--- src/rtl/i2c_pkg.sv ---
// Shared I2C definitions: one-hot controller states, bit-slot phases and R/W encoding.
// Also used by the secondary block, so encodings here must stay stable.
package i2c_pkg;

  localparam int unsigned I2C_STATES = 9;
  localparam int unsigned I2C_BYTES  = 2;

  typedef enum logic [I2C_STATES-1:0] {
    StIdle  = 9'b0_0000_0001,
    StStart = 9'b0_0000_0010,
    StAddr  = 9'b0_0000_0100,
    StAckA  = 9'b0_0000_1000,
    StWrite = 9'b0_0001_0000,
    StAckW  = 9'b0_0010_0000,
    StRead  = 9'b0_0100_0000,
    StAckR  = 9'b0_1000_0000,
    StStop  = 9'b1_0000_0000
  } i2c_state_e;

  localparam logic [1:0] Q0 = 2'd0;
  localparam logic [1:0] Q1 = 2'd1;
  localparam logic [1:0] Q2 = 2'd2;
  localparam logic [1:0] Q3 = 2'd3;

  localparam logic RW_READ = 1'b1;

endpackage

--- src/rtl/i2c_scl_gen.sv ---
// Quarter-period divider and 2-bit phase counter; SCL is low in q0/q1, high in q2/q3.
// Counters sit at zero while not running so every transfer starts on a clean q0.
module i2c_scl_gen
  import i2c_pkg::*;
#(
  parameter int unsigned QUARTER = 1
) (
  input  logic       i_clk,
  input  logic       i_rst_n,
  input  logic       i_run,
  output logic [1:0] o_phase,
  output logic       o_adv,
  output logic       o_scl
);

  localparam int unsigned CntW = (QUARTER > 1) ? $clog2(QUARTER) : 1;

  logic [CntW-1:0] r_qcnt;
  logic [1:0]      r_phase;

  assign o_adv   = i_run && (r_qcnt == CntW'(QUARTER - 1));
  assign o_phase = r_phase;
  assign o_scl   = !i_run || r_phase[1];

  always_ff @(posedge i_clk or negedge i_rst_n) begin
    if (!i_rst_n) begin
      r_qcnt  <= '0;
      r_phase <= Q0;
    end else if (!i_run) begin
      r_qcnt  <= '0;
      r_phase <= Q0;
    end else if (o_adv) begin
      r_qcnt  <= '0;
      r_phase <= r_phase + 2'd1;
    end else begin
      r_qcnt  <= r_qcnt + 1'b1;
    end
  end

endmodule

--- src/rtl/i2c_primary.sv ---
// I2C primary: START, 7-bit address + R/W, two data bytes written or read, STOP.
// Reads ACK the high byte and NACK the low byte; RD_DATA updates only on a clean read.
module i2c_primary
  import i2c_pkg::*;
#(
  parameter int unsigned QUARTER = 1
) (
  input  logic        i_clk,
  input  logic        i_rst_n,
  input  logic        i_start_stb,
  input  logic        i_rnw,
  input  logic [6:0]  i_i2c_addr,
  input  logic [15:0] i_wr_data,
  input  logic        i_sda_in,
  output logic        o_scl,
  output logic        o_sda_out,
  output logic        o_sda_oe,
  output logic [15:0] o_rd_data,
  output logic        o_busy,
  output logic        o_done,
  output logic        o_nack
);

  localparam logic LastByte = 1'(I2C_BYTES - 1);

  i2c_state_e  r_state, w_state_nxt;
  logic [7:0]  r_addr_rnw, w_addr_rnw_nxt;
  logic [15:0] r_wr_data, w_wr_data_nxt;
  logic [15:0] r_rx, w_rx_nxt;
  logic [15:0] r_rd_data, w_rd_data_nxt;
  logic [2:0]  r_bit_idx, w_bit_idx_nxt;
  logic        r_byte, w_byte_nxt;
  logic        r_ack, w_ack_nxt;
  logic        r_nack, w_nack_nxt;
  logic        r_done, w_done_nxt;

  logic       w_busy, w_adv, w_scl_base, w_sample, w_slot_end, w_tx_bit;
  logic       w_scl, w_sda, w_oe;
  logic [1:0] w_phase;

  assign w_busy = (r_state != StIdle);

  i2c_scl_gen #(
    .QUARTER (QUARTER)
  ) u_scl_gen (
    .i_clk   (i_clk),
    .i_rst_n (i_rst_n),
    .i_run   (w_busy),
    .o_phase (w_phase),
    .o_adv   (w_adv),
    .o_scl   (w_scl_base)
  );

  assign w_sample   = w_adv && (w_phase == Q2);
  assign w_slot_end = w_adv && (w_phase == Q3);
  assign w_tx_bit   = (r_state == StAddr)   ? r_addr_rnw[r_bit_idx] :
                      (r_byte == LastByte) ? r_wr_data[r_bit_idx]  :
                                             r_wr_data[{1'b1, r_bit_idx}];

  always_comb begin
    w_state_nxt    = r_state;
    w_addr_rnw_nxt = r_addr_rnw;
    w_wr_data_nxt  = r_wr_data;
    w_rx_nxt       = r_rx;
    w_rd_data_nxt  = r_rd_data;
    w_bit_idx_nxt  = r_bit_idx;
    w_byte_nxt     = r_byte;
    w_ack_nxt      = r_ack;
    w_nack_nxt     = r_nack;
    w_done_nxt     = 1'b0;
    unique case (r_state)
      StIdle: begin
        if (i_start_stb) begin
          w_state_nxt    = StStart;
          w_addr_rnw_nxt = {i_i2c_addr, i_rnw};
          w_wr_data_nxt  = i_wr_data;
          w_nack_nxt     = 1'b0;
          w_bit_idx_nxt  = 3'd7;
          w_byte_nxt     = 1'b0;
        end
      end
      StStart: if (w_slot_end) w_state_nxt = StAddr;
      StAddr, StWrite: begin
        if (w_slot_end) begin
          w_bit_idx_nxt = r_bit_idx - 3'd1;
          if (r_bit_idx == 3'd0) w_state_nxt = (r_state == StAddr) ? StAckA : StAckW;
        end
      end
      StAckA, StAckW: begin
        if (w_sample) w_ack_nxt = i_sda_in;
        if (w_slot_end) begin
          if (r_ack) begin
            w_nack_nxt  = 1'b1;
            w_state_nxt = StStop;
          end else if (r_state == StAckA) begin
            w_state_nxt = (r_addr_rnw[0] == RW_READ) ? StRead : StWrite;
          end else if (r_byte == LastByte) begin
            w_state_nxt = StStop;
          end else begin
            w_byte_nxt  = LastByte;
            w_state_nxt = StWrite;
          end
        end
      end
      StRead: begin
        if (w_sample) w_rx_nxt = {r_rx[14:0], i_sda_in};
        if (w_slot_end) begin
          w_bit_idx_nxt = r_bit_idx - 3'd1;
          if (r_bit_idx == 3'd0) w_state_nxt = StAckR;
        end
      end
      StAckR: begin
        if (w_slot_end) begin
          if (r_byte == LastByte) begin
            w_state_nxt = StStop;
          end else begin
            w_byte_nxt  = LastByte;
            w_state_nxt = StRead;
          end
        end
      end
      StStop: begin
        if (w_slot_end) begin
          w_state_nxt = StIdle;
          w_done_nxt  = 1'b1;
          if ((r_addr_rnw[0] == RW_READ) && !r_nack) w_rd_data_nxt = r_rx;
        end
      end
      default: w_state_nxt = StIdle;
    endcase
  end

  // START/STOP override the slot SCL so their SDA edges land while SCL is high.
  always_comb begin
    w_scl = 1'b1;
    w_oe  = 1'b0;
    w_sda = 1'b1;
    unique case (r_state)
      StIdle: begin
      end
      StStart: begin
        w_oe  = 1'b1;
        w_sda = ~w_phase[1];
      end
      StAddr, StWrite: begin
        w_scl = w_scl_base;
        w_oe  = 1'b1;
        w_sda = w_tx_bit;
      end
      StAckA, StAckW, StRead: w_scl = w_scl_base;
      StAckR: begin
        w_scl = w_scl_base;
        w_oe  = 1'b1;
        w_sda = (r_byte == LastByte);
      end
      StStop: begin
        if (w_phase == Q0 || w_phase == Q1) begin
          w_scl = (w_phase == Q1);
          w_oe  = 1'b1;
          w_sda = 1'b0;
        end
      end
      default: begin
      end
    endcase
  end

  assign o_scl     = w_scl;
  assign o_sda_oe  = w_oe;
  assign o_sda_out = w_oe ? w_sda : 1'b1;
  assign o_rd_data = r_rd_data;
  assign o_busy    = w_busy;
  assign o_done    = r_done;
  assign o_nack    = r_nack;

  always_ff @(posedge i_clk or negedge i_rst_n) begin
    if (!i_rst_n) begin
      r_state    <= StIdle;
      r_addr_rnw <= '0;
      r_wr_data  <= '0;
      r_rx       <= '0;
      r_rd_data  <= '0;
      r_bit_idx  <= 3'd7;
      r_byte     <= 1'b0;
      r_ack      <= 1'b0;
      r_nack     <= 1'b0;
      r_done     <= 1'b0;
    end else begin
      r_state    <= w_state_nxt;
      r_addr_rnw <= w_addr_rnw_nxt;
      r_wr_data  <= w_wr_data_nxt;
      r_rx       <= w_rx_nxt;
      r_rd_data  <= w_rd_data_nxt;
      r_bit_idx  <= w_bit_idx_nxt;
      r_byte     <= w_byte_nxt;
      r_ack      <= w_ack_nxt;
      r_nack     <= w_nack_nxt;
      r_done     <= w_done_nxt;
    end
  end

endmodule

--- config.mk ---
export PLATFORM = ihp-sg13g2
export DESIGN_NAME = i2c_primary
export DESIGN_NICKNAME = d
export VERILOG_FILES = /design/src/rtl/i2c_pkg.sv /design/src/rtl/i2c_scl_gen.sv /design/src/rtl/i2c_primary.sv
export SDC_FILE = /design/constraint.sdc
export NUM_CORES = 1
export LEC_CHECK = 0
export BUFFER_PORTS_ARGS = -buffer_cell sg13g2_buf_4
export CORE_MARGIN = 20
export CORE_UTILIZATION = 49
export CTS_BUF_LIST = sg13g2_buf_4 sg13g2_buf_8
export DETAILED_ROUTE_END_ITERATION = 10
export PLACE_DENSITY = 0.74
export RECOVER_POWER = 100
export SYNTH_ARGS = -nofsm -noshare
export SYNTH_HDL_FRONTEND = slang
export SYNTH_SLANG_ARGS = --single-unit
--- constraint.sdc ---
create_clock -name i_clk -period 2.7 [get_ports i_clk]
set_clock_uncertainty 0.15 [all_clocks]
set_input_delay 0.135 -clock i_clk [delete_from_list [all_inputs] [get_ports i_clk]]
set_output_delay 0.135 -clock i_clk [all_outputs]
set_load 0.02 [all_outputs]
--- ihp-sg13g2_excerpts/config.mk ---
# From ihp-sg13g2/config.mk (excerpt)
# A value set with ?= is a default, which the design's own settings replace.
export DONT_USE_CELLS += \
sg13g2_lgcp_1 \
sg13g2_sighold \
sg13g2_slgcp_1 \
sg13g2_dfrbp_2
export IO_PLACER_V ?= Metal2
export IO_PLACER_H ?= Metal3
export CORE_MARGIN ?= 17.5
export PLACE_DENSITY ?= 0.65
export MIN_ROUTING_LAYER    ?= Metal2
export MAX_ROUTING_LAYER    ?= Metal5
--- ihp-sg13g2_excerpts/tech.lef ---
# From ihp-sg13g2/lef/sg13g2_tech.lef (excerpt)
LAYER Metal1
  TYPE ROUTING ;
  DIRECTION HORIZONTAL ;
  PITCH 0.42 ;
  WIDTH 0.16 ;
END Metal1
LAYER Metal2
  TYPE ROUTING ;
  DIRECTION VERTICAL ;
  PITCH 0.48 ;
  WIDTH 0.20 ;
END Metal2
LAYER Metal3
  TYPE ROUTING ;
  DIRECTION HORIZONTAL ;
  PITCH 0.42 ;
  WIDTH 0.20 ;
END Metal3
LAYER Metal4
  TYPE ROUTING ;
  DIRECTION VERTICAL ;
  PITCH 0.48 ;
  WIDTH 0.20 ;
END Metal4
LAYER Metal5
  TYPE ROUTING ;
  DIRECTION HORIZONTAL ;
  PITCH 0.42 ;
  WIDTH 0.20 ;
END Metal5
# From ihp-sg13g2/lef/sg13g2_stdcell.lef (excerpt)
SITE CoreSite
  CLASS CORE ;
  SIZE 0.48 BY 3.78 ;
END CoreSite
--- ihp-sg13g2_excerpts/setRC.tcl ---
# From ihp-sg13g2/setRC.tcl (excerpt)
# kohm/um and pF/um, for estimates until the routed wires are extracted.
set_layer_rc -layer Metal2 -resistance 2.53519E-03 -capacitance 1.69121E-04
set_layer_rc -layer Metal3 -resistance 1.54329E-03 -capacitance 1.82832E-04
set_layer_rc -layer Metal4 -resistance 6.31424E-04 -capacitance 1.66454E-04
set_layer_rc -layer Metal5 -resistance 6.84051E-04 -capacitance 8.57431E-05
set_wire_rc -signal -resistance 2.07259E-03 -capacitance 1.73072E-04
set_wire_rc -clock -resistance 2.48603E-03 -capacitance 1.44812E-04
--- ihp-sg13g2_excerpts/cells.lib ---
/* Excerpt of the cell library that the flow read, with its values unchanged. It holds, for a
   selection of cell families, the type with the most instances after synthesis of run 1. Some cells
   of the worst setup path after synthesis of run 1 are included. Some of that path's arcs have
   their delay table, with only the index points near the path's slews and loads. Where several
   tables fit an arc's edges, the slowest sets its delay; tables that set no delay on this path are
   left out. The other tables are samples, cut to their first index points. Other cells, attributes
   and tables are omitted. */
/* ihp-sg13g2/lib/sg13g2_stdcell_typ_1p20V_25C.lib */
library (sg13g2_stdcell_typ_1p20V_25C) {
  delay_model : table_lookup;
  capacitive_load_unit (1,pf);
  leakage_power_unit : "1pW";
  time_unit : "1ns";
  voltage_unit : "1V";
  nom_temperature : 25;
  nom_voltage : 1.2;
  operating_conditions (sg13g2_stdcell_typ_1p20V_25C) {
    process : 1;
    temperature : 25;
    voltage : 1.2;
  }
  power_lut_template (POWER_7x7ds1) {
    variable_1 : input_transition_time;
    variable_2 : total_output_net_capacitance;
  }
  lu_table_template (TIMING_DELAY_7x7ds1) {
    variable_1 : input_net_transition;
    variable_2 : total_output_net_capacitance;
  }
  power_lut_template (passive_POWER_7x1ds1) {
    variable_1 : input_transition_time;
  }
  cell (sg13g2_and3_1) {
    area : 12.7008;
    pin (X) {
      direction : "output";
      function : "(A*B*C)";
      max_capacitance : 0.3;
      timing () {
        related_pin : "B";
        timing_sense : positive_unate;
        timing_type : combinational;
        cell_fall (TIMING_DELAY_7x7ds1) {
          index_1 ("0.0186, 0.0966, 0.174");
          index_2 ("0.001, 0.0234");
          values ( \
            "0.0656577, 0.1233", \
            "0.102498, 0.161188", \
            "0.126763, 0.187159" \
          );
        }
      }
    }
    pin (A) {
      direction : "input";
      capacitance : 0.00253572;
    }
    pin (B) {
      direction : "input";
      capacitance : 0.00251441;
    }
    pin (C) {
      direction : "input";
      capacitance : 0.00252248;
    }
  }
  cell (sg13g2_buf_2) {
    area : 9.072;
    pin (X) {
      direction : "output";
      function : "A";
      max_capacitance : 0.6;
      timing () {
        related_pin : "A";
        timing_sense : positive_unate;
        timing_type : combinational;
        cell_fall (TIMING_DELAY_7x7ds1) {
          index_1 ("0.0186, 0.0966");
          index_2 ("0.001, 0.0468");
          values ( \
            "0.0610477, 0.122568", \
            "0.0973287, 0.160149" \
          );
        }
      }
    }
    pin (A) {
      direction : "input";
      capacitance : 0.00261926;
    }
  }
  cell (sg13g2_dfrbpq_1) {
    area : 48.9888;
    cell_leakage_power : 510.516;
    pin (Q) {
      direction : "output";
      function : "IQ";
      max_capacitance : 0.3;
      timing () {
        related_pin : "CLK";
        timing_sense : non_unate;
        timing_type : rising_edge;
        cell_rise (TIMING_DELAY_7x7ds1) {
          index_1 ("0.0186, 0.0966, 0.174");
          index_2 ("0.001, 0.0234");
          values ( \
            "0.156312, 0.221556", \
            "0.193883, 0.259702", \
            "0.219552, 0.28525" \
          );
        }
      }
    }
    pin (CLK) {
      direction : "input";
      capacitance : 0.00276968;
      internal_power () {
        rise_power (passive_POWER_7x1ds1) {
          index_1 ("0.0186, 0.0966, 0.174");
          values ( \
            "0.0110468, 0.0106605, 0.0106869" \
          );
        }
      }
    }
    pin (D) {
      direction : "input";
      capacitance : 0.00141962;
    }
    pin (RESET_B) {
      direction : "input";
      capacitance : 0.00508666;
    }
    ff (IQ,IQN) {
      clear : "RESET_B'";
      clocked_on : "CLK";
      next_state : "D";
    }
  }
  cell (sg13g2_inv_1) {
    area : 5.4432;
    cell_leakage_power : 63.0032;
    pin (Y) {
      direction : "output";
      function : "!(A)";
      max_capacitance : 0.3;
      timing () {
        related_pin : "A";
        timing_sense : negative_unate;
        timing_type : combinational;
        cell_rise (TIMING_DELAY_7x7ds1) {
          index_1 ("0.0186, 0.0966");
          index_2 ("0.001, 0.0234, 0.039");
          values ( \
            "0.0205647, 0.0848969, 0.128137", \
            "0.0398334, 0.127379, 0.172342" \
          );
        }
      }
    }
    pin (A) {
      direction : "input";
      capacitance : 0.00286745;
    }
  }
  cell (sg13g2_mux2_1) {
    area : 18.144;
    cell_leakage_power : 246.339;
    pin (X) {
      direction : "output";
      function : "(!S*A0)+(S*A1)";
      max_capacitance : 0.3;
      timing () {
        related_pin : "S";
        timing_sense : negative_unate;
        timing_type : combinational;
        when : "(A0 * !A1)";
        cell_fall (TIMING_DELAY_7x7ds1) {
          index_1 ("0.0186, 0.0966");
          index_2 ("0.001, 0.0234");
          values ( \
            "0.138607, 0.204684", \
            "0.171992, 0.237997" \
          );
        }
      }
      internal_power () {
        related_pin : "S";
        rise_power (POWER_7x7ds1) {
          index_1 ("0.0186, 0.0966, 0.174");
          index_2 ("0.001, 0.0234");
          values ( \
            "0.00907677, 0.00945737", \
            "0.00898543, 0.00934673", \
            "0.00895423, 0.00924473" \
          );
        }
      }
    }
    pin (A0) {
      direction : "input";
      capacitance : 0.00278055;
    }
    pin (A1) {
      direction : "input";
      capacitance : 0.00288461;
    }
    pin (S) {
      direction : "input";
      capacitance : 0.00505031;
    }
  }
  cell (sg13g2_nand3_1) {
    area : 9.072;
    pin (Y) {
      direction : "output";
      function : "!(A*B*C)";
      max_capacitance : 0.3;
      timing () {
        related_pin : "C";
        timing_sense : negative_unate;
        timing_type : combinational;
        cell_fall (TIMING_DELAY_7x7ds1) {
          index_1 ("0.0186, 0.0966, 0.174, 0.3294");
          index_2 ("0.001, 0.0234, 0.039");
          values ( \
            "0.0571511, 0.192513, 0.285443", \
            "0.0828929, 0.223763, 0.317191", \
            "0.099889, 0.250183, 0.344842", \
            "0.123249, 0.295429, 0.395541" \
          );
        }
      }
    }
    pin (A) {
      direction : "input";
      capacitance : 0.00287977;
    }
    pin (B) {
      direction : "input";
      capacitance : 0.00300949;
    }
    pin (C) {
      direction : "input";
      capacitance : 0.00297917;
    }
  }
  cell (sg13g2_nor2_1) {
    area : 7.2576;
    cell_leakage_power : 82.9235;
    pin (Y) {
      direction : "output";
      function : "!(A+B)";
      max_capacitance : 0.3;
    }
    pin (A) {
      direction : "input";
      capacitance : 0.00304068;
    }
    pin (B) {
      direction : "input";
      capacitance : 0.00291906;
    }
  }
  cell (sg13g2_o21ai_1) {
    area : 9.072;
    cell_leakage_power : 126.64;
    pin (Y) {
      direction : "output";
      function : "!((A1+A2)*B1)";
      max_capacitance : 0.3;
    }
    pin (A1) {
      direction : "input";
      capacitance : 0.00337155;
    }
    pin (A2) {
      direction : "input";
      capacitance : 0.0033406;
    }
    pin (B1) {
      direction : "input";
      capacitance : 0.00320963;
    }
  }
}
Word-level counts from Yosys, hierarchy flattened
Cells that the tools add are included.

$add $sub $neg: 3. Magnitude comparators: 3. Eq/ne operators: 27. Multiplexer cells: 49. Bitwise operators: 2. Reductions and logical operators: 26.

Operators by type and width (count): $mux W9 (13); $pmux W9 S7 (1); $ne A2 B2 Y1 const B (13); $mux W1 (20); $bmux W1 S3 (3); $eq A9 B1 Y1 const B (1); $eq A9 B2 Y1 const B (1); $eq A9 B3 Y1 const B (1); $eq A9 B4 Y1 const B (1); $eq A9 B5 Y1 const B (1); $eq A9 B6 Y1 const B (1); $eq A9 B7 Y1 const B (1); $eq A9 B8 Y1 const B (1); $eq A9 B9 Y1 const B (1); $ne A9 B1 Y1 const B (1); $reduce_and A9 Y1 (1); $mux W7 (1); $mux W3 (2); $mux W6 (1); $pmux W1 S2 (3); $pmux W3 S2 (1); $reduce_and A2 Y1 (3); $reduce_and A3 Y1 (2); $reduce_and A6 Y1 (1); other kinds (25) (35).

Register bits: 75. Output and inout port bits: 22. Logic and storage cells: 122.

Depth between registers and ports, before layout
Gate-level depths: netlist of run 1.

Word-level depth: 6. Depth in mapped cells: 9. Gate-level depth less buffers: 7.

By module
Synthesis of run 1 repeated with hierarchy kept, for this count alone.

Cell total of the unflattened synthesis: 304. Area total of the unflattened synthesis: 6618.7 um^2.

Modules (own cells, without submodules): i2c_primary (instances 1, cells an instance 297, area an instance 6471.8 um^2); i2c_scl_gen (instances 1, cells an instance 7, area an instance 147.0 um^2).

Worst setup path before layout of run 1
No wires, ideal clock.

Path kind: register -> register. From: register r_state[3]. To: register r_rd_data[10] (netlist: o_rd_data[10]). Data arrival time: 1465 ps. Setup slack: 963 ps. Stages on the path, launching flop included: 10. Buffers on the path: 3. Cell sequence: dfrbpq_1 > buf_16 > nor4_2 > and3_1 > inv_1 > nand3_1 > buf_2 > nor4_2 > buf_8 > mux2_1.

Word-level cells in the longest chain between the ends: 4. Elaborated cells between the ends (all ways): 5. Classes of those cells: eq/ne (2); reduce/logical (3).

RTL lines: from (decl) (line i2c_primary.sv:26) `i2c_state_e r_state, w_state_nxt;`; from (signal assigned) (line i2c_primary.sv:178) `r_state <= StIdle;`; from (signal assigned) (line i2c_primary.sv:189) `r_state <= w_state_nxt;`; $ne A9 B1 Y1 (line i2c_primary.sv:41) `assign w_busy = (r_state != StIdle);`; net o_busy (line i2c_primary.sv:19) `output logic o_busy,`; $logic_and A1 B1 Y1 (line i2c_scl_gen.sv:21) `assign o_adv = i_run && (r_qcnt == CntW'(QUARTER - 1));`; $logic_and A1 B1 Y1 (line i2c_primary.sv:55) `assign w_slot_end = w_adv && (w_phase == Q3);`; $reduce_and A3 Y1 (no source line); to (signal assigned) (line i2c_primary.sv:193) `r_rd_data <= w_rd_data_nxt;`; to (decl) (line i2c_primary.sv:30) `logic [15:0] r_rd_data, w_rd_data_nxt;`.

The timed path passes the listed nets, and every way through them passes these cells. A chain may end at the register's enable or synchronous reset.

Worst setup path in the final report of run 1
From: register r_state[6]. To: output o_sda_out.

Word-level cells in the longest chain between the ends: 4. Elaborated cells between the ends (all ways): 11. Classes of those cells: eq/ne (5); mux (4); reduce/logical (2).

RTL lines: $eq A9 B3 Y1 (tied with other cells) (line i2c_primary.sv:56, i2c_primary.sv:138); $reduce_or A4 Y1 (no source line) (tied with other cells); $pmux W1 S2 / $pmux W1 S4 (equally long branches) (line i2c_primary.sv:138) `unique case (r_state)`; $mux W1 * (line i2c_primary.sv:170) `assign o_sda_out = w_oe ? w_sda : 1'b1;`; to (decl) (line i2c_primary.sv:16) `output logic o_sda_out,`.

Every way passes the cells marked *; elsewhere a longest branch is shown, timed or not.

Cells and area after synthesis of run 1, for the excerpt's cell types
Cells by type: dfrbpq_1 (count 74, area of all instances 3625.2 um^2); mux2_1 (count 65, area of all instances 1179.4 um^2); nor2_1 (count 18, area of all instances 130.6 um^2); o21ai_1 (count 17, area of all instances 154.2 um^2); inv_1 (count 12, area of all instances 65.3 um^2); nand3_1 (count 9, area of all instances 81.6 um^2); and3_1 (count 3, area of all instances 38.1 um^2); buf_2 (count 2, area of all instances 18.1 um^2); other types (21) (count 82, area of all instances 936.1 um^2); total (count 282, area of all instances 6228.7 um^2).

Cell delays on the worst setup path before layout of run 1
No wires, ideal clock.

Path kind: register -> register. Launch clock arrival: 0.0000 ns.

Arcs: dfrbpq_1 (pins CLK to Q, edge in and out rise to rise, input slew 0.0000 ns, fanout 1, output load 0.0173 pF, arc delay 0.1948 ns); buf_16 (pins A to X, edge in and out rise to rise, input slew 0.0798 ns, fanout 9, output load 0.0326 pF, arc delay 0.0919 ns); nor4_2 (pins A to Y, edge in and out rise to fall, input slew 0.0249 ns, fanout 8, output load 0.0218 pF, arc delay 0.0566 ns); and3_1 (pins B to X, edge in and out fall to fall, input slew 0.0633 ns, fanout 4, output load 0.0116 pF, arc delay 0.1143 ns); inv_1 (pins A to Y, edge in and out fall to rise, input slew 0.0481 ns, fanout 4, output load 0.0286 pF, arc delay 0.1156 ns); nand3_1 (pins C to Y, edge in and out rise to fall, input slew 0.1247 ns, fanout 1, output load 0.0026 pF, arc delay 0.0992 ns); buf_2 (pins A to X, edge in and out fall to fall, input slew 0.0555 ns, fanout 9, output load 0.0309 pF, arc delay 0.1188 ns); nor4_2 (pins C to Y, edge in and out fall to rise, input slew 0.0596 ns, fanout 7, output load 0.0392 pF, arc delay 0.3346 ns); buf_8 (pins A to X, edge in and out rise to rise, input slew 0.3865 ns, fanout 10, output load 0.0510 pF, arc delay 0.1849 ns); mux2_1 (pins S to X, edge in and out rise to fall, input slew 0.0531 ns, fanout 1, output load 0.0014 pF, arc delay 0.1546 ns).

Data arrival time: 1.4654 ns. Data required time: 2.4279 ns. Setup slack: 0.9626 ns.

==> results of run 1 <==
==> path summary, 6_finish.rpt <==
check,endpoint,start,cells after the start
max reg2reg,o_rd_data[7],r_state[2],5
max,o_sda_out,r_state[6],7
min reg2reg,o_rd_data[2],o_rd_data[2],1
min,o_rd_data[2],o_rd_data[2],1
min in group asynchronous,r_state[3],i_rst_n,2
max in group asynchronous,o_rd_data[11],i_rst_n,5
==> layout make-up <==
type                            count  area share
Sequential cell                    74       0.471
Clock inverter                      6     0.00425
Multi-Input combinational cell    186       0.312
Inverter                           12     0.00849
Timing Repair Buffer              101       0.153
Clock buffer                       17      0.0510
==> report_power, final <==
group          total (mW)  switching [mW]  internal (mW)
combinational       0.553           0.237          0.317
clock               0.733           0.281          0.452
sequential           1.86          0.0848           1.78
==> per-layer routing <==
layer / share of wire / wire length [um]
Metal2: 0.54 / 5340
Metal3: 0.44 / 4360
Metal4: 0.022 / 213
Metal5: 0 / 0
==> synthesized netlist by cell type <==
master,instances,share of area
a21o_1,4,0.0082
a21oi_1,6,0.0087
a21oi_2,1,0.0023
a221oi_1,1,0.0023
a22oi_1,4,0.0070
and2_1,4,0.0058
and3_1,3,0.0061
and4_1,2,0.0047
buf_1,6,0.0070
buf_16,1,0.0073
buf_2,2,0.0029
buf_8,1,0.0038
dfrbpq_1,74,0.58
inv_1,12,0.010
mux2_1,65,0.19
mux2_2,6,0.019
nand2_1,11,0.013
nand2b_1,6,0.0087
nand3_1,9,0.013
nand4_1,9,0.016
nor2_1,18,0.021
nor2_2,1,0.0017
nor2b_1,4,0.0058
nor3_1,9,0.013
nor4_2,2,0.0070
o21ai_1,17,0.025
or3_1,1,0.0020
xnor2_1,2,0.0047
xor2_1,1,0.0023
==> worst reg2reg max path, stage by stage (launching register included) <==
cell and delay, ps:
dfrbpq_1 220, nor4_2 350, nand3_1 280, nor4_2 380, buf_1 280, mux2_1 200
==> stage by stage <==
stage               setup WS (ps)  cell area, sq um   util  hold slack (ps)  power [mW]
finish                        669              7690  0.625              163        3.15
detailed placement            737              6980  0.567              158        2.40
global route                  531              7690  0.625              172        3.28
CTS                           698              7870  0.639              167        3.18
global placement              847              6980  0.567              160        2.40
floorplan                     963              6230      -             82.0        2.25
==> repair_timing <==
action,in CTS,in global routing
endpoints found under the hold margin,31,0
gates resized for setup,0,0
hold buffers,28,0
==> cells by family after synthesis <==
group / after synthesis / share of synthesized area
flops: 74 / 0.582
xor+xnor: 3 / 0.00699
mux: 71 / 0.209
buf+inv: 22 / 0.0315
compound gates: 33 / 0.0533
simple gates: 79 / 0.118
==> registers in the layout (all words and copies together) (netlist names) <==
signal,flops
r_bit_idx,3
o_done,1
r_byte,1
r_addr_rnw,8
r_ack,1
o_rd_data,16
u_scl_gen.o_phase,2
o_nack,1
r_rx,16
r_state,9
r_wr_data,16
==> out/summary.txt, run 1 <==
Commonest cells after routing, fill and taps aside = dfrbpq_1 (74), mux2_1 (65), buf_1 (47), dlygate4sd3_1 (28), buf_4 (27)
Worst skew pair latency = 330 ps
Max-fanout violation count = 1
CP Data Arrival Time = 1750 ps
Metal3 Resource Use GR = 0.0963
Synthesis-stage register bit count = 74
Critical Path, Cell by Cell = nor3_1 -> nand3_1 -> nor3_1 -> and2_1 -> a22oi_1 -> nand4_1 -> buf_1
Post-Synthesis Cells = 282
Final nets = 420
CORE AREA = 12300 sq um
Yosys cell types = 29
H-tree Lvls = 4
Drt initial violations = 123
Sequential area share after synthesis = 0.582
I/O Buffers = 49
Max-slew violation count = 0
Fin cells = 396
Tapcells = 0
Root buf cell = buf_4
Drt wl/cell = 25.0 um
Pwr dens = 409 nW/um^2
CP top delay family = simple AND/OR/NAND/NOR gates
Synth Cell Area = 6230 sq um
Die Height = 153 um
CP max FO = 7
Clk buf depth = 2
Drt pass-1 iters = 4
RSZ-0062 raised after global routing = no
I/O pins = 50
R2r setup slk = 720 ps
Max Cap Violations = 0
Status = finished, violations left
CTS tree = done
Fin crit period = 2030 ps
Antenna Nets Post-Route = 0
CP endpoint kind = output pin
Final setup violation count = 0
Overall global routing resource usage = 0.0605
Vias post-DR = 2368
CP startpoint kind = flip-flop
Placed cells = 345
Most common cell on crit path = nor3_1
Multi-input gate area = 2400 sq um
Post-synth net total = 310
Die Width = 153 um
Vias in the first global route = 2559
Metal4 usage = 0
Leak pwr = 347 nW
Overflow after GRT = 0
Buf/Inv on CP = 1
Largest net degree at the start of global routing = 17
Sequential cell area = 3630 sq um
Number of post-CTS setup repair buffers = 0
Worst-path clk slew = 30 ps
Routed WL = 9.91 mm
Initial antenna violation count = 0
Worst Path Required = 2410 ps
Peak Freq = 0.492 GHz
Most common cell after layout, fill and taps aside = dfrbpq_1
Class of the worst hold path = flip-flop to flip-flop
Cell row count = 29
Final Hold Vio Count = 0
Metal2 GRT Util = 0.152
First-pass GRT wire length = 15.9 mm
Synth-to-layout area growth = 23.4%
Filler cell count = 584
Final period utilization = 0.752
Layout cell share with drive strength beyond 1 = 0.129
CTS buffer count = 17
TNS Setup = 0 ps
Slew HR = 0.821
Avg Cell Area, Syn = 22.1 sq um
Grt peak-use layer = Metal2
Worst slew pin tran = 448 ps
CP Class = flip-flop to output pin
Crit-path slowest cell = nor3_1
DP Wirelength = 7.40 mm
Starting density of the core = 0.506
Sinks on Clock Net = 74
Final Wtd Congestion = 0.507
Worst VDD drop = 0.00403 V
Post-DR vias/cell = 5.98
DRC = 0
Failing checks = fanout limit
Die Area = 23300 sq um
N_diodes = 0
Critical Path Max Stage Delay = 350 ps
Synth warn = 1
Power figures use the tool's default switching activity.
==> run 2: changes to the inputs <==
--- a/config.mk
+++ b/config.mk
@@ -10,7 +10,7 @@
 export CORE_UTILIZATION = 49
 export CTS_BUF_LIST = sg13g2_buf_4 sg13g2_buf_8
 export DETAILED_ROUTE_END_ITERATION = 10
-export PLACE_DENSITY = 0.74
+export PLACE_DENSITY = 0.77
 export RECOVER_POWER = 100
 export SYNTH_ARGS = -nofsm -noshare
 export SYNTH_HDL_FRONTEND = slang
==> constraint.sdc (replaced) <==
create_clock -name i_clk -period 1.7 [get_ports i_clk]
set_clock_uncertainty 0.15 [all_clocks]
set_input_delay 0.085 -clock i_clk [delete_from_list [all_inputs] [get_ports i_clk]]
set_output_delay 0.085 -clock i_clk [all_outputs]
set_load 0.02 [all_outputs]
==> run 2 against run 1 <==
The run ends with fanout limit, setup timing unresolved. Clock power is 60% higher. Die area stayed put. Final area up 4.1%. Global-route usage rose by 0.33 points. Sequential power is 59% higher. Hold slack about the same. Utilization grew 2.5 points. Sequential share of layout area decreased by 1.8 points. Final cell count rose by 7.3%. Critical path depth is 1 higher. Sequential cell count did not move. Largest cell class unchanged.
==> out/summary.txt, run 2 (synthesis results as in run 1) <==
N_diodes = 0 (unchanged)
Placed cells = 364 (+5.5%)
CTS buffer count = 17 (unchanged)
Layout cell share with drive strength beyond 1 = 0.186 (+0.0571)
Worst slew pin tran = 239 ps (-209 ps)
Leak pwr = 337 nW (-2.9%)
Post-DR vias/cell = 5.97 (-0.17%)
Worst-path clk slew = 30 ps (about the same)
Commonest cells after routing, fill and taps aside = dfrbpq_1 (73), mux2_1 (65), buf_1 (58), buf_4 (33), dlygate4sd3_1 (27)
Worst Path Required = 1460 ps (-950 ps)
Tapcells = 0 (unchanged)
I/O Buffers = 49 (unchanged)
DRC = 0 (unchanged)
Most common cell after layout, fill and taps aside = dfrbpq_1
DP Wirelength = 7.66 mm (+3.5%)
Place WS = 116 ps (-621 ps)
CP max FO = 3 (-4)
Final Hold Vio Count = 0 (unchanged)
Pwr Total = 5.08 mW (+61%)
Placement Cell Area = 7140 sq um (+2.2%)
Failing checks = fanout limit, setup timing
Crit-path slowest cell = nor4_2
Final Wtd Congestion = 0.510 (+0.57%)
Antenna Nets Post-Route = 0 (unchanged)
Sinks on Clock Net = 74 (unchanged)
Die Area = 23300 sq um (unchanged)
CP top delay family = simple AND/OR/NAND/NOR gates
Vias post-DR = 2537 (+7.1%)
Fin cells = 425 (+7.3%)
Root buf cell = buf_4
Fin crit period = 1720 ps
Starting density of the core = 0.506 (unchanged)
Buf/Inv on CP = 3 (+2)
Pwr dens = 635 nW/um^2 (+55%)
Overflow after GRT = 0 (unchanged)
First-pass GRT wire length = 16.7 mm (+5.5%)
Slew HR = 0.905 (+0.0833)
H-tree Lvls = 4 (unchanged)
Worst skew pair latency = 340 ps (about the same)
CP endpoint kind = output pin
CP Class = flip-flop to output pin
RSZ-0062 raised after global routing = yes
Clk buf depth = 2 (unchanged)
Final period utilization = 1.01
Overall global routing resource usage = 0.0638 (+0.00330)
Drt wl/cell = 25.2 um (+0.66%)
Die Width = 153 um (unchanged)
Max-slew violation count = 0 (unchanged)
Status = finished, violations left
CP startpoint kind = flip-flop
Synth-to-layout area growth = 28.5%
Max Cap Violations = 0 (unchanged)
Class of the worst hold path = flip-flop to flip-flop
Cell row count = 29 (unchanged)
CP Data Arrival Time = 1490 ps (-260 ps)
Drt initial violations = 159 (+29%)
PnR worst setup slack = -20.3 ps (-689 ps)
Largest net degree at the start of global routing = 17 (unchanged)
I/O pins = 50 (unchanged)
Critical Path, Cell by Cell = nor4_2 -> buf_2 -> nand3_1 -> buf_2 -> nand2b_1 -> nand4_1 -> nand4_1 -> buf_4
Peak Freq = 0.581 GHz
Drt pass-1 iters = 4 (unchanged)
Die Height = 153 um (unchanged)
Final nets = 449 (+6.9%)
Final setup violation count = 1 (+1)
Max-fanout violation count = 1 (unchanged)
Vias in the first global route = 2593 (+1.3%)
Initial antenna violation count = 0 (unchanged)
CORE AREA = 12300 sq um (unchanged)
Fin area = 8000 sq um (+4.1%)
CTS tree = done
Routed WL = 10.7 mm (+8.0%)
Critical Path Max Stage Delay = 210 ps (-140 ps)
Worst VDD drop = 0.00637 V (+58%)
## run 2: metrics by stage
step / util / hold WS, ps / TNS [ps]
detailed placement: 0.580 / 130 / 0
global placement: 0.580 / 131 / 0
global route: 0.650 / 146 / -580
floorplan: - / 32.0 / 0
finish: 0.650 / 163 / -20.3
CTS: 0.657 / 156 / 0
## run 2: repair_timing
| item | 4_1_cts | 5_1_grt |
|---|---|---|
| resized for setup | 9 | 6 |
| hold buffers | 27 | 0 |
| endpoints found under the setup margin | 1 | 28 |
| pin swaps | 3 | 7 |
| hold endpoints to repair | 36 | 0 |
| setup buffers | 7 | 4 |
## run 2: worst paths after layout
path	start	end	slack, ps	cells after the start
max reg2reg	r_state[3]	r_state[5]	30	9
max in group asynchronous	i_rst_n	o_rd_data[3]	600	4
min	o_rd_data[9]	o_rd_data[9]	160	1
max	r_state[3]	o_sda_out	-20	8
min in group asynchronous	i_rst_n	r_state[6]	310	2
min reg2reg	o_rd_data[9]	o_rd_data[9]	160	1
## run 2: cell type report
type / count / area, sq um
clock buffer: 17 / 392
clock inverter: 6 / 32.7
fill: 549 / 4310
inverter: 12 / 70.8
multi-input combinational: 186 / 2430
sequential: 74 / 3630
timing repair buffer: 130 / 1440
## run 2: power breakdown
group / internal [mW] / switching [mW]
clock: 0.719 / 0.451
sequential: 2.82 / 0.140
combinational: 0.544 / 0.405
## run 2: per-layer routing
metal / up-vias / global-route usage / wire [um]
Metal3: 74 / 0.0970 / 4550
Metal4: 6 / 0.000780 / 386
Metal5: - / 0 / 25
Metal2: 1106 / 0.166 / 5730
Metal1: 1351 / - / -
## run 2: worst reg2reg max path, stage delays in order (launching register included)
cell and delay, ps:
dfrbpq_1 180, nor4_2 210, buf_1 110, buf_1 60
and3_1 180, inv_4 50, nand3_1 100, buf_2 150
a21oi_2 180, mux2_1 180
==> run 3: changes to the inputs <==
--- a/config.mk
+++ b/config.mk
@@ -5,12 +5,13 @@
 export SDC_FILE = /design/constraint.sdc
 export NUM_CORES = 1
 export LEC_CHECK = 0
+export ABC_AREA = 1
 export BUFFER_PORTS_ARGS = -buffer_cell sg13g2_buf_4
 export CORE_MARGIN = 20
 export CORE_UTILIZATION = 49
 export CTS_BUF_LIST = sg13g2_buf_4 sg13g2_buf_8
 export DETAILED_ROUTE_END_ITERATION = 10
-export PLACE_DENSITY = 0.77
+export PLACE_DENSITY = 0.76
 export RECOVER_POWER = 100
 export SYNTH_ARGS = -nofsm -noshare
 export SYNTH_HDL_FRONTEND = slang
==> run 3 against run 2 <==
The run ends with fanout limit unresolved. Utilization up 2.3 points. Maximum frequency up 1.9%. Wire length up 17%. Via count up 24%. Sequential share of layout area down 2.1 points. Global-route usage up 0.57 points. First-iteration DRC count up 42%. Power up 8.7%. Final cell count up 31%. Setup slack better by 32 ps. Largest cell class unchanged. Largest power group unchanged.
==> out/summary.txt, run 3 <==
Routed WL = 12.5 mm (+17%)
Top cells by area, synth = dfrbpq_1 (56%), nand2_1 (9.3%), o21ai_1 (6.4%), mux2_1 (6.2%), nand3_1 (3.8%)
Starting density of the core = 0.513 (+0.00715)
Pint = 4.25 mW (+4.2%)
Failing checks = fanout limit
Fin cells = 556 (+31%)
CP Data Arrival Time = 1450 ps (-40 ps)
Metal3 routed WL = 4.89 mm (+7.3%)
CTS tree = done
Drt initial violations = 225 (+42%)
Max-slew violation count = 0 (unchanged)
Die Width = 155 um (+1.2%)
Worst VDD drop = 0.0107 V (+67%)
Final Hold Vio Count = 0 (unchanged)
Worst skew pair latency = 330 ps (about the same)
Psw = 1.26 mW (+27%)
Metal2 WL = 6.99 mm (+22%)
I/O pins = 50 (unchanged)
Cell row count = 29 (unchanged)
TNS Setup = 0 ps (+20.3 ps)
Root buf cell = buf_4
Uppermost layer routed = Metal4
RSZ-0062 raised after global routing = yes
Final period utilization = 0.993 (-0.0188)
Pwr Total = 5.52 mW (+8.7%)
Worst-path clk slew = 30 ps (about the same)
Slew HR = 0.902 (-0.00310)
Fin area = 8430 sq um (+5.3%)
Sequential area share after synthesis = 0.564 (-0.0178)
First-pass GRT wire length = 18.6 mm (+11%)
Commonest cells after routing, fill and taps aside = buf_1 (90), nand2_1 (78), dfrbpq_1 (63), inv_1 (45), o21ai_1 (45)
Hold depth = 1 (unchanged)
Synth Cell Area = 6420 sq um (+3.1%)
CORE AREA = 12500 sq um (+1.7%)
Synth-to-layout area growth = 31.1%
Status = finished, violations left
H-tree Lvls = 4 (unchanged)
Most frequent cell after synthesis = nand2_1
Logic pwr share = 0.234 (+0.047)
Final Wtd Congestion = 0.515 (+1.0%)
Overflow after GRT = 0 (unchanged)
CP startpoint kind = flip-flop
Vias in the first global route = 2938 (+13%)
Reg2reg path depth = 8 (-1)
Overall global routing resource usage = 0.0695 (+0.00572)
Tapcells = 0 (unchanged)
Sw Ratio = 0.229 (+0.0330)
CP Class = flip-flop to output pin
Metal4 WL = 602 um (+56%)
Top cell type's share of synthesized area = 0.564 (-0.0178)
Die Area = 23900 sq um (+2.3%)
Peak Freq = 0.592 GHz (+1.9%)
Drt wl/cell = 22.4 um (-11%)
PnR worst setup slack = 11.6 ps (+31.9 ps)
Placed cells = 458 (+26%)
Yosys cell types = 26 (-10%)
Synth warn = 1 (unchanged)
Most common cell after layout, fill and taps aside = buf_1
Initial antenna violation count = 0 (unchanged)
DP Wirelength = 8.79 mm (+15%)
N_diodes = 0 (unchanged)
Synthesis-stage register bit count = 74 (unchanged)
CP endpoint kind = output pin
Clk buf depth = 2 (unchanged)
Largest net degree at the start of global routing = 17 (unchanged)
Part of the power in registers = 0.553 (-0.030)
Hold WS = 131 ps (-31.9 ps)
Vias post-DR = 3149 (+24%)
CP max FO = 4 (+1)
Final core occ = 0.673 (+0.0230)
Avg Cell Area, Syn = 16.8 sq um (-24%)
Class of the worst hold path = flip-flop to flip-flop
Fin crit period = 1690 ps (-31.9 ps)
Commonest cells post-synth = nand2_1 (82), dfrbpq_1 (74), o21ai_1 (45)
Die Height = 155 um (+1.2%)
Sinks on Clock Net = 74 (unchanged)
Place WS = 116 ps (+0.340 ps)
Max-fanout violation count = 1 (unchanged)
Max Cap Violations = 0 (unchanged)
CTS buffer count = 17 (unchanged)
Leak pwr = 319 nW (-5.4%)
Drt pass-1 iters = 4 (unchanged)
Layout cell share with drive strength beyond 1 = 0.196 (+0.0102)
Primary FF master, synth = dfrbpq_1
Worst Path Required = 1460 ps (about the same)
Final nets = 580 (+29%)
Post-synth net total = 411 (+33%)
Pwr dens = 655 nW/um^2 (+3.2%)
Antenna Nets Post-Route = 0 (unchanged)
Clk pwr share = 0.213 (-0.017)
Post-Synthesis Cells = 383 (+36%)
I/O Buffers = 49 (unchanged)
DRC = 0 (unchanged)
Final setup violation count = 0 (-1)
Worst slew pin tran = 247 ps (+7.76 ps)
Leading area contributor after synthesis = dfrbpq_1
Post-DR vias/cell = 5.66 (-5.1%)
Placement Cell Area = 7240 sq um (+1.3%)
## run 3: changes by cell type after synthesis, sizes merged, moves of 6 or more
cell / delta
o21ai: +28
nand2: +81
nand4: -6
nand3: +18
inv: +32
a21oi: +8
mux2: -49
nor2: +9
## run 3: power by group through the flow
stage	combinational (mW)	sequential (mW)	clock (mW)
2_1_floorplan	0.788	3.01	0
3_3_place_gp	1.03	3.06	0
3_5_place_dp	1.06	3.07	0
4_1_cts	1.16	3.05	1.19
5_1_grt	1.41	3.08	1.27
6_report	1.29	3.05	1.18
## run 3: kinds of logic after synthesis
family,count (synthesis),share of synthesized area
multiplexers,22,0.0621
AO/OA/AOI/OAI,62,0.0881
buffers and inverters,56,0.0678
flip-flops,74,0.564
XOR/XNOR,1,0.00226
AND/OR/NAND/NOR,168,0.215
## run 3: final cells by class
| class | instances | area [sq um] |
|---|---|---|
| inverter | 44 | 252 |
| timing repair buffer | 162 | 1680 |
| clock buffer | 17 | 392 |
| clock inverter | 6 | 32.7 |
| fill | 602 | 4100 |
| multi-input combinational | 253 | 2420 |
| sequential | 74 | 3650 |
## run 3: final timing paths
check | from | endpoint | slack [ps]
max | r_state[1] | o_scl | 10
min | u_scl_gen.o_phase[0] | u_scl_gen.o_phase[0] | 130
max in group asynchronous | i_rst_n | r_state[8] | 610
min reg2reg | u_scl_gen.o_phase[0] | u_scl_gen.o_phase[0] | 130
min in group asynchronous | i_rst_n | o_rd_data[13] | 270
max reg2reg | r_state[5] | r_addr_rnw[4] | 80
## run 3: critical path, cell delays in order (launching register included)
cell and delay (ps):
dfrbpq_2 200, inv_2 30, nand2_2 60, inv_2 50, nand2_2 60, nor2_2 100
buf_1 100, nand2_2 70, nand2_2 60, nor2b_2 50, nand3_1 40, nor2b_1 110
o21ai_1 80, buf_4 110
## run 3: timing repair
item / in CTS / in global routing
endpoints found under the hold margin: 32 / 0
hold buffers: 30 / 0
setup endpoints to repair: 2 / 44
setup buffers: 7 / 40
pin swaps: 3 / 15
resized for setup: 1 / 36
## run 3: routing by layer
| layer | vias up | global-route usage |
|---|---|---|
| Metal1 | 1656 | - |
| Metal5 | - | 0 |
| Metal4 | 0 | 0 |
| Metal3 | 93 | 0.0971 |
| Metal2 | 1400 | 0.193 |
